===== src/rtl/alu_arbiter_if.sv =====
// Request/result bundle shared by the two requesters, the arbiter and the result consumer.
interface alu_arbiter_if #(
    parameter int WIDTH = 32
);
    logic             req0_valid;
    logic             req0_ready;
    logic [WIDTH-1:0] req0_a;
    logic [WIDTH-1:0] req0_b;
    logic [2:0]       req0_op;
    logic             req1_valid;
    logic             req1_ready;
    logic [WIDTH-1:0] req1_a;
    logic [WIDTH-1:0] req1_b;
    logic [2:0]       req1_op;
    logic             res_valid;
    logic             res_ready;
    logic [WIDTH-1:0] res_c;
    logic             res_id;

    modport master (
        output req0_valid, req0_a, req0_b, req0_op,
        output req1_valid, req1_a, req1_b, req1_op,
        output res_ready,
        input  req0_ready, req1_ready, res_valid, res_c, res_id
    );

    modport slave (
        input  req0_valid, req0_a, req0_b, req0_op,
        input  req1_valid, req1_a, req1_b, req1_op,
        input  res_ready,
        output req0_ready, req1_ready, res_valid, res_c, res_id
    );
endinterface


===== src/rtl/alu_arbiter.sv =====
// Two-port round-robin arbiter in front of one six-operation ALU with a one-entry result register.
module alu_arbiter #(
    parameter int WIDTH = 32
) (
    input  logic          clk,
    input  logic          rst_n,
    alu_arbiter_if.slave  bus
);
    localparam int               SHW     = $clog2(WIDTH);
    localparam logic [WIDTH-1:0] WIDTH_V = WIDTH;

    logic             res_valid_q, res_valid_d;
    logic [WIDTH-1:0] res_c_q, res_c_d;
    logic             res_id_q, res_id_d;
    logic             last_grant_q, last_grant_d;

    logic             can_accept;
    logic             grant0;
    logic             grant1;
    logic [WIDTH-1:0] sel_a;
    logic [WIDTH-1:0] sel_b;
    logic [2:0]       sel_op;
    logic [WIDTH-1:0] alu_c;
    logic [SHW-1:0]   shamt;
    logic             shift_oor;

    // Readies are held low during reset even though the result register is empty.
    always_comb begin
        can_accept = !res_valid_q || bus.res_ready;
        grant0     = 1'b0;
        grant1     = 1'b0;
        if (rst_n && can_accept) begin
            if (bus.req0_valid && bus.req1_valid) begin
                grant0 = last_grant_q;
                grant1 = !last_grant_q;
            end else begin
                grant0 = bus.req0_valid;
                grant1 = bus.req1_valid;
            end
        end
    end

    always_comb begin
        sel_a     = grant1 ? bus.req1_a  : bus.req0_a;
        sel_b     = grant1 ? bus.req1_b  : bus.req0_b;
        sel_op    = grant1 ? bus.req1_op : bus.req0_op;
        shamt     = sel_b[SHW-1:0];
        shift_oor = (sel_b >= WIDTH_V);
        alu_c     = '0;
        case (sel_op)
            3'b000:  alu_c = sel_a + sel_b;
            3'b001:  alu_c = sel_a - sel_b;
            3'b010:  alu_c = sel_a & sel_b;
            3'b011:  alu_c = sel_a | sel_b;
            3'b100:  alu_c = shift_oor ? '0 : (sel_a >> shamt);
            default: alu_c = shift_oor ? {WIDTH{sel_a[WIDTH-1]}}
                                       : WIDTH'($signed(sel_a) >>> shamt);
        endcase
    end

    // A grant in the same cycle as a drain overwrites the register, so no bubble.
    always_comb begin
        res_valid_d  = res_valid_q;
        res_c_d      = res_c_q;
        res_id_d     = res_id_q;
        last_grant_d = last_grant_q;
        if (grant0 || grant1) begin
            res_valid_d  = 1'b1;
            res_c_d      = alu_c;
            res_id_d     = grant1;
            last_grant_d = grant1;
        end else if (res_valid_q && bus.res_ready) begin
            res_valid_d  = 1'b0;
        end
    end

    always_ff @(posedge clk or negedge rst_n) begin
        if (!rst_n) begin
            res_valid_q  <= 1'b0;
            res_c_q      <= '0;
            res_id_q     <= 1'b0;
            last_grant_q <= 1'b1;
        end else begin
            res_valid_q  <= res_valid_d;
            res_c_q      <= res_c_d;
            res_id_q     <= res_id_d;
            last_grant_q <= last_grant_d;
        end
    end

    assign bus.req0_ready = grant0;
    assign bus.req1_ready = grant1;
    assign bus.res_valid  = res_valid_q;
    assign bus.res_c      = res_c_q;
    assign bus.res_id     = res_id_q;
endmodule

===== src/flat_wrapper.sv =====
// flat-port wrapper written by rule: the top's interface ports become plain ports
module alu_arbiter_flat 
#(
    parameter int WIDTH = 32
)
  (clk, rst_n, bus_req0_valid, bus_req0_a, bus_req0_b, bus_req0_op, bus_req1_valid, bus_req1_a, bus_req1_b, bus_req1_op, bus_res_ready, bus_req0_ready, bus_req1_ready, bus_res_valid, bus_res_c, bus_res_id);
  alu_arbiter_if #(.WIDTH(WIDTH)) bus_i ();
  input  logic clk;
  input  logic rst_n;
  input wire logic [$bits(bus_i.req0_valid)-1:0] bus_req0_valid;
  input wire logic [$bits(bus_i.req0_a)-1:0] bus_req0_a;
  input wire logic [$bits(bus_i.req0_b)-1:0] bus_req0_b;
  input wire logic [$bits(bus_i.req0_op)-1:0] bus_req0_op;
  input wire logic [$bits(bus_i.req1_valid)-1:0] bus_req1_valid;
  input wire logic [$bits(bus_i.req1_a)-1:0] bus_req1_a;
  input wire logic [$bits(bus_i.req1_b)-1:0] bus_req1_b;
  input wire logic [$bits(bus_i.req1_op)-1:0] bus_req1_op;
  input wire logic [$bits(bus_i.res_ready)-1:0] bus_res_ready;
  output wire logic [$bits(bus_i.req0_ready)-1:0] bus_req0_ready;
  output wire logic [$bits(bus_i.req1_ready)-1:0] bus_req1_ready;
  output wire logic [$bits(bus_i.res_valid)-1:0] bus_res_valid;
  output wire logic [$bits(bus_i.res_c)-1:0] bus_res_c;
  output wire logic [$bits(bus_i.res_id)-1:0] bus_res_id;
  assign bus_i.req0_valid = bus_req0_valid;
  assign bus_i.req0_a = bus_req0_a;
  assign bus_i.req0_b = bus_req0_b;
  assign bus_i.req0_op = bus_req0_op;
  assign bus_i.req1_valid = bus_req1_valid;
  assign bus_i.req1_a = bus_req1_a;
  assign bus_i.req1_b = bus_req1_b;
  assign bus_i.req1_op = bus_req1_op;
  assign bus_i.res_ready = bus_res_ready;
  assign bus_req0_ready = bus_i.req0_ready;
  assign bus_req1_ready = bus_i.req1_ready;
  assign bus_res_valid = bus_i.res_valid;
  assign bus_res_c = bus_i.res_c;
  assign bus_res_id = bus_i.res_id;
  alu_arbiter #(.WIDTH(WIDTH)) u_core (.clk(clk), .rst_n(rst_n), .bus(bus_i));
endmodule

===== config.mk =====
export PLATFORM = asap7
export DESIGN_NAME = alu_arbiter_flat
export DESIGN_NICKNAME = d
export VERILOG_FILES = /design/src/rtl/alu_arbiter_if.sv /design/src/rtl/alu_arbiter.sv /design/src/flat_wrapper.sv
export SDC_FILE = /design/constraint.sdc
export NUM_CORES = 1
export LEC_CHECK = 0
export ABC_AREA = 1
export BUFFER_PORTS_ARGS = -buffer_cell BUFx2_ASAP7_75t_R
export CAP_MARGIN = 20
export CORE_MARGIN = 1
export CORE_UTILIZATION = 58
export CORNER = TC
export DETAILED_ROUTE_END_ITERATION = 10
export PLACE_DENSITY = 0.82
export RECOVER_POWER = 100
export SYNTH_ARGS = -nofsm -noshare
export SYNTH_HDL_FRONTEND = slang
export SYNTH_SLANG_ARGS = --single-unit

===== constraint.sdc =====
# times in ps, capacitances in fF
create_clock -name clk -period 1300 [get_ports clk]
set_clock_uncertainty 5 [all_clocks]
set_input_delay 260 -clock clk [delete_from_list [all_inputs] [get_ports clk]]
set_output_delay 260 -clock clk [all_outputs]
set_load 2 [all_outputs]

==> impl_results.md, run 1 <==
- Endpoints failing hold: 0
- I/O pin count: approximately 180
- Power per cell area: approximately 2200 nW/um^2
- Post-DP HPWL: ~4400 um
- Worst hold path type: reg -> reg
- Design internal power: roughly 0.19 mW
- Post-route worst setup slack: between 100 and 150 ps
- RSZ-0062 raised after global routing: no
- Final WL: between 5000 and 6000 um
- Placer Congestion: around 0.71
- H-Tree Depth: 2
- Max Cap Viol: 0
- Synth top cells by count: 266 x NOR2x1, 262 x INVx1, 230 x NAND2x1, 217 x AOI21x1, 184 x AO21x1
- Ys flop type: DFFASRHQNx1
- Core ar.: roughly 310 um^2
- Die area: about 390 um^2
- First-pass GRT wire length: just under 8000 um
- Max IR drop VDD: around 0.00079 V
- Flop pwr share: around an eighth
- CTS Root Cell: BUFx4
- CP peak stage delay: 146 ps
- Fillers: 1,746
- Flop2flop setup slack: 265 ps
- Row count: 65
- Failing checks: max-slew violations
- Crit-path cells: BUFx2, OAI21x1, BUFx2, NOR3x1, NOR2x1, NOR2x2, NAND2x2, BUFx3, OAI21x1, XOR2x2, NAND2x1, NAND2x1, NOR2x1, NAND2x1, OR2x2, INVx1, AOI21x1, OAI21x1, AOI21x1, AOI21x1, OAI21x1
- Antenna Nets Post-Route: 0
- Worst-path clk slew: about 22 ps
- Non-Filler Instances: around 2,100
- Outcome: complete, but fails checks
- Yosys reg bits: 35
- Post-synthesis cell count: 1,827
- Share of cells above drive strength 1: 20.9%
- Drt via density: approximately 7.9
- Sequential fraction of the synthesis area: under 10%
- Worst setup path class: in -> reg
- Slew Limit Fails: 54
- Power share of the clock group: between 6 and 7%
- Smallest hold slack: around 53 ps
- Setup Viol. Count Final: 0
- Syn_area_per_cell: 0.101 um^2
- Yosys warnings: 1
- Setup TNS Final: 0 ps
- Worst skew pair latency: ~56 ps
- Maximum root-to-sink buffer count: 2
- Post-CTS sizing: 0
- Maximum fanout along the worst path: 44
- Placed Cells: ~2,100
- Tot GR Track Use: between 15 and 20%
- DR vias: roughly 17,000
- Sw frac: between 50% and 60%
- Top cell type by total area after synthesis: AOI21x1
- Hold_buf cts: 0
- Port buffer count: between 150 and 200
- Clock buffer count from CTS: 5
- Setup crit end kind: flip-flop
- Setup WS pre-CTS: about 140 ps
- Initial cell density of the core: between 50% and 60%
- Post-CTS Repair Setup Buffers: 0
- Slowest-stage cell, CP: BUFx2
- Fin crit period: about 1200 ps
- Detailed Routing Iterations Pass 1: 4
- Fin area: approximately 200 um^2
- Area contributors post-synth: AOI21x1 14%, NOR2x1 13%, NAND2x1 11%
- Final worst path period share: around nine tenths
- Count leader, synth: NOR2x1
- Die X: 19.8 um
- Post-synth ARST share: 100%
- Critical path required time: around 1300 ps
- Synth top area share: 13.7%
- N_diodes: 0
- DR WL/cell: around 2.5 um
- Cell Area, Placed: ~200 um^2
- CTS tree: done
- Die H: ~20 um
- Post-layout util: a little over three fifths
- Clk sinks: 35
- Post-synthesis cell area: 184 um^2
- Overall Power: between 0.4 and 0.5 mW
- Slew HR: -6.19%
- Grt total ovfl: 0
- Combinational share of power: roughly 81%
- Worst Setup Start Kind: primary input
- Area Overhead vs Synth: 6.40%
- Slew @ Worst Pin: approximately 340 ps
- NumNets Final: about 2,100
- Number of global-route vias before repair: roughly 15,000
- Largest net degree at the start of global routing: 61
- DRT iter0 DRCs: around 340
- FMAX: ~0.85 GHz
- CP Data Arrival Time: approximately 1200 ps
- Psw: about 0.24 mW
- Most used cell, CP: OAI21x1
- Synth cell types: roughly 40
- DRC violations left: 0
- P_leak: about 130 nW
## flip-flops by register name (all words and copies together) (netlist names)
signal / cells
u_core.bus.res_valid: 1
u_core.bus.res_c: 32
u_core.bus.res_id: 1
u_core.last_grant_q: 1
## power groups by stage
stage	clock, mW	sequential (mW)	combinational, mW
finish	0.0277	0.0563	0.346
detailed placement	0	0.0572	0.341
floorplan	0	0.0555	0.289
global placement	0	0.0569	0.337
global route	0.0290	0.0570	0.358
CTS	0.0279	0.0563	0.341
## routing by layer
layer / wire length [um] / vias up / GRT usage (%)
M7: 0 / - / 0
M6: 4 / 0 / 0
M5: 205 / 2 / 3.30
M4: 896 / 177 / 5.33
M3: 2400 / 1491 / 31.3
M2: 1630 / 8703 / 36.1
M1: - / 6245 / -
## worst max-delay path: cells and delay by family
kind	cells	cell delay [ps]
AO/OA/AOI/OAI	7	213
buffers and inverters	4	253
XOR/XNOR	1	47
AND/OR/NAND/NOR	9	398
## cell families (layout without fill, tap and decap cells)
family | Yosys count | in the layout | share of synthesized area [%]
fa+ha+maj | 15 | 15 | 1.11
flops | 35 | 35 | 7.20
buf+inv | 352 | 457 | 10.7
compound gates | 642 | 642 | 38.2
xor+xnor | 25 | 25 | 2.18
simple gates | 757 | 757 | 40.6
other cells | 1 | 35 | 0.0237
## path summary, 6_finish.rpt
kind	start	to	cells after the start
worst max-delay path	bus_res_ready	u_core.bus.res_c[26]$_DFFE_PN0P_	21
worst min-delay path	u_core.bus.res_c[3]$_DFFE_PN0P_	u_core.bus.res_c[3]$_DFFE_PN0P_	1
worst max register to register	u_core.bus.res_valid$_DFFE_PN0P_	u_core.bus.res_c[26]$_DFFE_PN0P_	20
worst min register to register	u_core.bus.res_c[3]$_DFFE_PN0P_	u_core.bus.res_c[3]$_DFFE_PN0P_	1
max in group asynchronous	rst_n	u_core.last_grant_q$_DFFE_PN1P_	2
min in group asynchronous	rst_n	u_core.bus.res_c[31]$_DFFE_PN0P_	2
## cell usage in the layout, fill, tap and decap left out, types with 21 or more instances in the layout
| cell type | n |
|---|---|
| TIEHIx1 | 35 |
| BUFx2 | 178 |
| OAI21x1 | 140 |
| OA21x2 | 31 |
| AO21x1 | 184 |
| NAND2x1 | 230 |
| AOI22x1 | 23 |
| NAND3x1 | 25 |
| AND3x1 | 24 |
| AOI21x1 | 217 |
| NOR2x1 | 269 |
| NOR2x2 | 21 |
| DFFASRHQNx1 | 35 |
| OA211x2 | 23 |
| NOR3x1 | 60 |
| AND2x2 | 81 |
| INVx1 | 262 |
## area by class of cell
cell class | count | area, um^2 | area share [%]
sequential | 35 | 13.3 | 6.77
clock buffer | 8 | 1.12 | 0.573
tie | 35 | 1.53 | 0.781
timing repair buffer | 185 | 13.6 | 6.93
inverter | 264 | 11.6 | 5.92
tap | 130 | 3.79 | 1.93
multi-input combinational | 1439 | 151 | 77.1
No activity file was read; power rests on OpenSTA's default activity.
==> run 2, diff against run 1 <==
--- a/config.mk
+++ b/config.mk
@@ -5,14 +5,12 @@
 export SDC_FILE = /design/constraint.sdc
 export NUM_CORES = 1
 export LEC_CHECK = 0
-export ABC_AREA = 1
 export BUFFER_PORTS_ARGS = -buffer_cell BUFx2_ASAP7_75t_R
 export CAP_MARGIN = 20
-export CORE_MARGIN = 1
 export CORE_UTILIZATION = 58
 export CORNER = TC
 export DETAILED_ROUTE_END_ITERATION = 10
-export PLACE_DENSITY = 0.82
+export PLACE_DENSITY = 0.83
 export RECOVER_POWER = 100
 export SYNTH_ARGS = -nofsm -noshare
 export SYNTH_HDL_FRONTEND = slang
==> impl_results.md, run 2 <==
- NumNets Final: 1,667 (was 2,105)
- Area Overhead vs Synth: 8.42% (was 6.40%)
- First-pass GRT wire length: 6520 um (was 7760 um)
- Critical path required time: 1335 ps (was 1331 ps)
- CTS Root Cell: BUFx4 (unchanged)
- Detailed Routing Iterations Pass 1: 6 (was 4)
- Outcome: complete, but fails checks (unchanged)
- Worst-path clk slew: 23 ps (was 22 ps)
- Largest register FFs: 32 (unchanged)
- Yosys warnings: 1 (unchanged)
- R2R depth: 16 (was 20)
- Initial cell density of the core: 59.1% (about the same)
- Yosys reg bits: 35 (unchanged)
- Number of global-route vias before repair: 12,243 (was 14,698)
- Maximum fanout along the worst path: 72 (was 44)
- Max IR drop VDD: 0.00117 V (was 0.000792 V)
- DR WL/cell: 2.68 um (was 2.45 um)
- Commonest non-fill, non-tap cell in the layout: BUFx2 (was NOR2x1)
- Fin crit period: 1155 ps (was 1176 ps)
- DR vias: 14,318 (was 16,618)
- Post-synthesis cell count: 1,392 (was 1,827)
- Worst Setup Start Kind: primary input (unchanged)
- DRC violations left: 0 (unchanged)
- Ys flop type: DFFASRHQNx1 (unchanged)
- Row count: 59 (was 65)
- Sequential fraction of the synthesis area: 8.76% (was 7.20%)
- Tot GR Track Use: 15.6% (was 15.7%)
- Grt total ovfl: 0 (unchanged)
- Compound-Gate Fraction of Synth Area: 37.7% (was 38.2%)
- M2 Use GR: 37.0% (was 36.1%)
- Post-synthesis cell area: 152 um^2 (was 184 um^2)
- Slew Limit Fails: 43 (was 54)
- Setup Viol. Count Final: 0 (unchanged)
- RSZ-0062 raised after global routing: no (unchanged)
- Worst hold path type: reg -> reg (unchanged)
- Placer Congestion: 0.695 (was 0.709)
- Min-Delay Path Depth: 1 (unchanged)
- FMAX: 0.866 GHz (was 0.850 GHz)
- Final WL: 4420 um (was 5140 um)
- Setup crit end kind: flip-flop (unchanged)
- Slew HR: -3.65% (was -6.19%)
- Post-synthesis adder-cell area fraction: 4.72% (was 1.11%)
- Die H: 18.2 um (was 19.8 um)
- Endpoints failing hold: 0 (unchanged)
- Maximum root-to-sink buffer count: 2 (unchanged)
- CTS tree: done (unchanged)
- Hold_buf cts: 0 (unchanged)
- Max Cap Viol: 0 (unchanged)
- Simple-Gate Fraction of Synth Area: 33.1% (was 40.6%)
- DRT iter0 DRCs: 453 (was 335)
- Min-delay src: u_core.bus.res_c[3]$_DFFE_PN0P_ (unchanged)
- CP Data Arrival Time: 1189 ps (was 1207 ps)
- I/O pin count: 175 (unchanged)
- Antenna Nets Post-Route: 0 (unchanged)
- Grt M3 use: 30.4% (was 31.3%)
- Post-DP HPWL: 3700 um (was 4430 um)
- Share of cells above drive strength 1: 47.9% (was 20.9%)
- P_leak: 129 nW (was 132 nW)
- Main combinational cell family by area after synthesis: compound AO/OA/AOI/OAI gates (was simple AND/OR/NAND/NOR gates)
- Post-CTS sizing: 0 (unchanged)
- Synth top area share: 9.47% (was 13.7%)
- N_diodes: 0 (unchanged)
- Hold Path End: u_core.bus.res_c[3]$_DFFE_PN0P_ (unchanged)
- Drt via density: 8.70 (was 7.93)
- Clock buffer count from CTS: 5 (unchanged)
- Worst setup path class: in -> reg (unchanged)
- Final worst path period share: 88.8% (was 90.4%)
- Global routing's busiest layer: M2 (unchanged)
- H-Tree Depth: 2 (unchanged)
- Die X: 18.2 um (was 19.8 um)
- Area contributors post-synth: AND2x2 9.5%, DFFASRHQNx1 8.8%, AO21x1 8.1% (was AOI21x1 14%, NOR2x1 13%, NAND2x1 11%)
- Die area: 330 um^2 (was 393 um^2)
- Synth top cells by count: 164 x AND2x2, 140 x AO21x1, 109 x OA21x2, 106 x NAND2x1, 84 x OR3x1 (was 266 x NOR2x1, 262 x INVx1, 230 x NAND2x1, 217 x AOI21x1, 184 x AO21x1)
- Slew @ Worst Pin: 332 ps (was 340 ps)
- Core ar.: 256 um^2 (was 312 um^2)
- Port buffer count: 174 (unchanged)
- Xor/xnor share of the synthesized area: 8.85% (was 2.18%)
- GR Layer Usage M4: 4.02% (was 5.33%)
- Post-synth ARST share: 100% (unchanged)
- Reg-to-Reg Start: u_core.bus.res_valid$_DFFE_PN0P_ (unchanged)
- Reg-to-Reg End: u_core.bus.res_c[20]$_DFFE_PN0P_ (was u_core.bus.res_c[26]$_DFFE_PN0P_)
- Most frequent cells in the layout: 175 x BUFx2, 164 x AND2x2, 140 x AO21x1 (was 269 x NOR2x1, 262 x INVx1, 230 x NAND2x1)
- Top cell type by total area after synthesis: AND2x2 (was AOI21x1)
- Power per cell area: 2080 nW/um^2 (was 2190 nW/um^2)
- Largest net degree at the start of global routing: 126 (was 61)
- Count leader, synth: AND2x2 (was NOR2x1)
- Setup TNS Final: 0 ps (unchanged)
- Worst skew pair latency: 56 ps (about the same)
- Clk sinks: 35 (unchanged)
- Post-CTS Repair Setup Buffers: 0 (unchanged)
- Flop2flop setup slack: 350 ps (was 265 ps)
- Synth cell types: 49 (was 41)
- Syn_area_per_cell: 0.109 um^2 (was 0.101 um^2)
- Failing checks: max-slew violations (unchanged)
- Post-layout util: 64.1% (was 62.9%)
-- run 2: changes by cell type in the layout (fill, tap and decap cells not counted), moves of 39 or more --
| cell | before | now |
|---|---|---|
| AND2x2 | 81 | 164 |
| AO21x1 | 184 | 140 |
| AOI21x1 | 217 | 66 |
| INVx1 | 262 | 80 |
| MAJx2 | 14 | 53 |
| NAND2x1 | 230 | 106 |
| NOR2x1 | 269 | 38 |
| NOR3x1 | 60 | 4 |
| OA211x2 | 23 | 62 |
| OA21x2 | 31 | 109 |
| OAI21x1 | 140 | 26 |
| OR2x2 | 6 | 49 |
| OR3x1 | 20 | 84 |
| XNOR2x2 | 6 | 50 |
-- run 2: final cells by class --
type                    count  area, um^2
flip-flops and latches     35        13.3
inverters                  82        3.62
multi-input cells        1186         128
clock inverters             3       0.292
tie cells                  35        1.53
fillers                  1471        92.0
well taps                 118        3.44
repair buffers            182        13.8
clock buffers               5       0.510
-- run 2: logic make-up (layout without fill, tap and decap cells) --
kind of cell	count (synthesis)	in the layout
buffers and inverters	170	272
adders and majority gates	54	54
other	1	35
xor gates and xnor gates	83	83
AOI/OAI and AO/OA	502	502
and+or+nand+nor	547	547
DFF	35	35
-- run 2: worst max path at each step --
stage,from,cells after the start,to
CTS,rst_n,21,u_core.bus.res_c[20]$_DFFE_PN0P_
global route,rst_n,17,u_core.bus.res_c[20]$_DFFE_PN0P_
detailed placement,rst_n,21,u_core.bus.res_c[20]$_DFFE_PN0P_
floorplan,rst_n,22,u_core.bus.res_c[20]$_DFFE_PN0P_
global placement,rst_n,21,u_core.bus.res_c[20]$_DFFE_PN0P_
finish,rst_n,17,u_core.bus.res_c[19]$_DFFE_PN0P_
-- run 2: power breakdown --
group / internal [mW] / switching [mW]
Combinational: 0.131 / 0.141
Sequential: 0.0436 / 0.00564
Clock: 0.00830 / 0.0123
-- run 2: worst max-delay path, stage by stage --
cell      delay, ps
BUFx2            71
OAI21x1          34
AO211x2          48
INVx1           133
BUFx2           143
OR5x1            74
AOI22x1          33
AO21x1           34
XOR2x2           42
XNOR2x2          49
NAND3x1          29
AOI211x1         17
AO211x2          33
AO22x1           31
XOR2x2           35
AO221x1          25
OA21x2           22
-- run 2: metal layers --
layer	vias up	routed length [um]
M1	5261	-
M2	7454	1400
M3	1436	2060
M4	162	744
M5	5	209
M6	0	4
M7	-	0
-- run 2: through the flow --
stage          instances  total power [mW]  hold WS (ps)  instance area (um^2)  setup WS [ps]
4_1_cts             1645             0.338          52.0                   164            302
5_1_grt             1646             0.352          53.1                   164            128
6_report            1646             0.342          51.7                   164            145
2_1_floorplan       1426             0.272          50.2                   153            410
3_3_place_gp        1637             0.316          51.9                   163            255
3_5_place_dp        1637             0.318          52.8                   163            244
==> run 3, diff against run 2 <==
--- a/config.mk
+++ b/config.mk
@@ -7,10 +7,10 @@
 export LEC_CHECK = 0
 export BUFFER_PORTS_ARGS = -buffer_cell BUFx2_ASAP7_75t_R
 export CAP_MARGIN = 20
-export CORE_UTILIZATION = 58
+export CORE_UTILIZATION = 50
 export CORNER = TC
 export DETAILED_ROUTE_END_ITERATION = 10
-export PLACE_DENSITY = 0.83
+export PLACE_DENSITY = 0.74
 export RECOVER_POWER = 100
 export SYNTH_ARGS = -nofsm -noshare
 export SYNTH_HDL_FRONTEND = slang
==> impl_results.md, run 3 (same netlist as run 2, synthesis figures left out) <==
- Outcome: finished clean (was complete, but fails checks)
- Port buffer count: 174 (unchanged)
- Overall Power: 0.345 mW (was 0.342 mW)
- H-Tree Depth: 2 (unchanged)
- DR WL/cell: 2.73 um (was 2.68 um)
- CTS Root Cell: BUFx4 (unchanged)
- Die area: 377 um^2 (was 330 um^2)
- FMAX: 0.896 GHz (was 0.866 GHz)
- Setup TNS Final: 0 ps (unchanged)
- Max Cap Viol: 0 (unchanged)
- Fin area: 165 um^2 (was 164 um^2)
- CTS tree: done (unchanged)
- DRT iter0 DRCs: 422 (was 453)
- Die X: 19.4 um (was 18.2 um)
- Grt total ovfl: 0 (unchanged)
- Clk sinks: 35 (unchanged)
- Placed Cells: 1,649 (was 1,637)
- Number of global-route vias before repair: 12,136 (was 12,243)
- Power per cell area: 2100 nW/um^2 (was 2080 nW/um^2)
- Post-DP HPWL: 3790 um (was 3700 um)
- Max IR drop VDD: 0.000614 V (was 0.00117 V)
- Core ar.: 300 um^2 (was 256 um^2)
- Post-layout util: 54.9% (was 64.1%)
- N_diodes: 0 (unchanged)
- I/O pin count: 175 (unchanged)
- Fillers: 1,764 (was 1,471)
- DRC violations left: 0 (unchanged)
- Flop2flop setup slack: 385 ps (was 350 ps)
- Commonest non-fill, non-tap cell in the layout: BUFx2 (unchanged)
- CP peak stage delay: 118 ps (was 143 ps)
- Hold_buf cts: 0 (unchanged)
- Initial cell density of the core: 50.6% (was 59.1%)
- Slew HR: 4.93% (was -3.65%)
- Slew @ Worst Pin: 304 ps (was 332 ps)
- Row count: 64 (was 59)
- Share of cells above drive strength 1: 47.8% (was 47.9%)
- Setup crit end kind: flip-flop (unchanged)
- Clock buffer count from CTS: 5 (unchanged)
- Final WL: 4520 um (was 4420 um)
- Area Overhead vs Synth: 8.56% (was 8.42%)
- NumNets Final: 1,668 (was 1,667)
- Most frequent cells in the layout: 175 x BUFx2, 164 x AND2x2, 140 x AO21x1 (unchanged)
- P_leak: 128 nW (was 129 nW)
- Hold Path End: u_core.bus.res_c[13]$_DFFE_PN0P_ (was u_core.bus.res_c[3]$_DFFE_PN0P_)
- Worst hold path type: reg -> reg (unchanged)
- Post-route worst setup slack: 183 ps (was 145 ps)
- Setup Viol. Count Final: 0 (unchanged)
- Non-Filler Instances: 1,657 (was 1,646)
- Maximum root-to-sink buffer count: 2 (unchanged)
- CP Data Arrival Time: 1151 ps (was 1189 ps)
- Die H: 19.4 um (was 18.2 um)
- RSZ-0062 raised after global routing: no (unchanged)
- Endpoints failing hold: 0 (unchanged)
- Reg-to-Reg End: u_core.bus.res_c[20]$_DFFE_PN0P_ (unchanged)
- Crit-path cells: BUFx2, OAI21x1, AO211x2, INVx1, BUFx6f, AND2x2, AO21x1, AOI21x1, AND4x1, AND4x1, INVx1, OR4x1, OR2x2, OA211x2, OA211x2, AO21x1, INVx2 (was BUFx2, OAI21x1, AO211x2, INVx1, BUFx2, OR5x1, AOI22x1, AO21x1, XOR2x2, XNOR2x2, NAND3x1, AOI211x1, AO211x2, AO22x1, XOR2x2, AO221x1, OA21x2)
- Antenna Nets Post-Route: 0 (unchanged)
- Fin crit period: 1117 ps (was 1155 ps)
- Critical path required time: 1334 ps (was 1335 ps)
- Worst setup path class: in -> reg (unchanged)
- Setup WS pre-CTS: 228 ps (was 244 ps)
- Post-CTS Repair Setup Buffers: 0 (unchanged)
- R2R depth: 16 (unchanged)
- Min-Delay Path Depth: 1 (unchanged)
- Maximum fanout along the worst path: 86 (was 72)
- Slowest-stage cell, CP: INVx1 (was BUFx2)
- First-pass GRT wire length: 6650 um (was 6520 um)
- Worst Setup Start Kind: primary input (unchanged)
- Tot GR Track Use: 13.8% (was 15.6%)
- Largest register FFs: 32 (unchanged)
- Post-CTS sizing: 0 (unchanged)
- Cell Area, Placed: 164 um^2 (was 163 um^2)
- Worst skew pair latency: 55 ps (was 56 ps)
- Final worst path period share: 85.9% (was 88.8%)
- Slew Limit Fails: 0 (was 43)
- Detailed Routing Iterations Pass 1: 4 (was 6)
- DR vias: 14,168 (was 14,318)
- Smallest hold slack: 52.2 ps (was 51.7 ps)
- Largest net degree at the start of global routing: 114 (was 126)
- Drt via density: 8.55 (was 8.70)
- Worst-path clk slew: 21 ps (was 23 ps)
- Reg-to-Reg Start: u_core.bus.res_valid$_DFFE_PN0P_ (unchanged)
- Placer Congestion: 0.697 (was 0.695)
- Min-delay src: u_core.bus.res_c[13]$_DFFE_PN0P_ (was u_core.bus.res_c[3]$_DFFE_PN0P_)
run 3: worst max-delay path by stage:
stage / startpoint / to / slack [ps] / cells past startpoint
2_1_floorplan: rst_n / u_core.bus.res_c[20]$_DFFE_PN0P_ / 410 / 22
3_3_place_gp: rst_n / u_core.bus.res_c[20]$_DFFE_PN0P_ / 236 / 20
3_5_place_dp: rst_n / u_core.bus.res_c[20]$_DFFE_PN0P_ / 228 / 20
4_1_cts: rst_n / u_core.bus.res_c[20]$_DFFE_PN0P_ / 285 / 20
5_1_grt: rst_n / u_core.bus.res_c[20]$_DFFE_PN0P_ / 163 / 17
6_report: rst_n / u_core.bus.res_c[20]$_DFFE_PN0P_ / 183 / 17
run 3: critical path, delay by kind of cell:
family / cells / cell delay, ps
AOI/OAI and AO/OA: 7 / 250
and+or+nand+nor: 5 / 288
buffers and inverters: 5 / 280
run 3: power by group:
| group | internal [mW] | switching [mW] | leakage (nW) | total [mW] |
|---|---|---|---|---|
| combinational | 0.131 | 0.141 | 121 | 0.272 |
| sequential | 0.0436 | 0.00571 | 6.33 | 0.0493 |
| clock | 0.0130 | 0.0106 | 1.22 | 0.0236 |
| total | 0.188 | 0.157 | 128 | 0.345 |
run 3: cell type report:
cell class	count	area (um^2)	share of cell area, %
Inverter	82	3.60	2.19
Timing Repair Buffer	183	13.6	8.25
Multi-Input combinational cell	1186	128	77.7
Sequential cell	35	13.3	8.06
Clock inverter	1	0.0729	0.0443
Tie cell	35	1.53	0.931
Tap cell	128	3.73	2.27
Clock buffer	7	0.889	0.541
run 3: per-layer routing:
metal  global-route usage (%)  wire, um
M2                       32.8      1600
M3                       26.7      2080
M4                       4.01       676
M5                       3.76       174
M6                          0         0
M7                          0         0
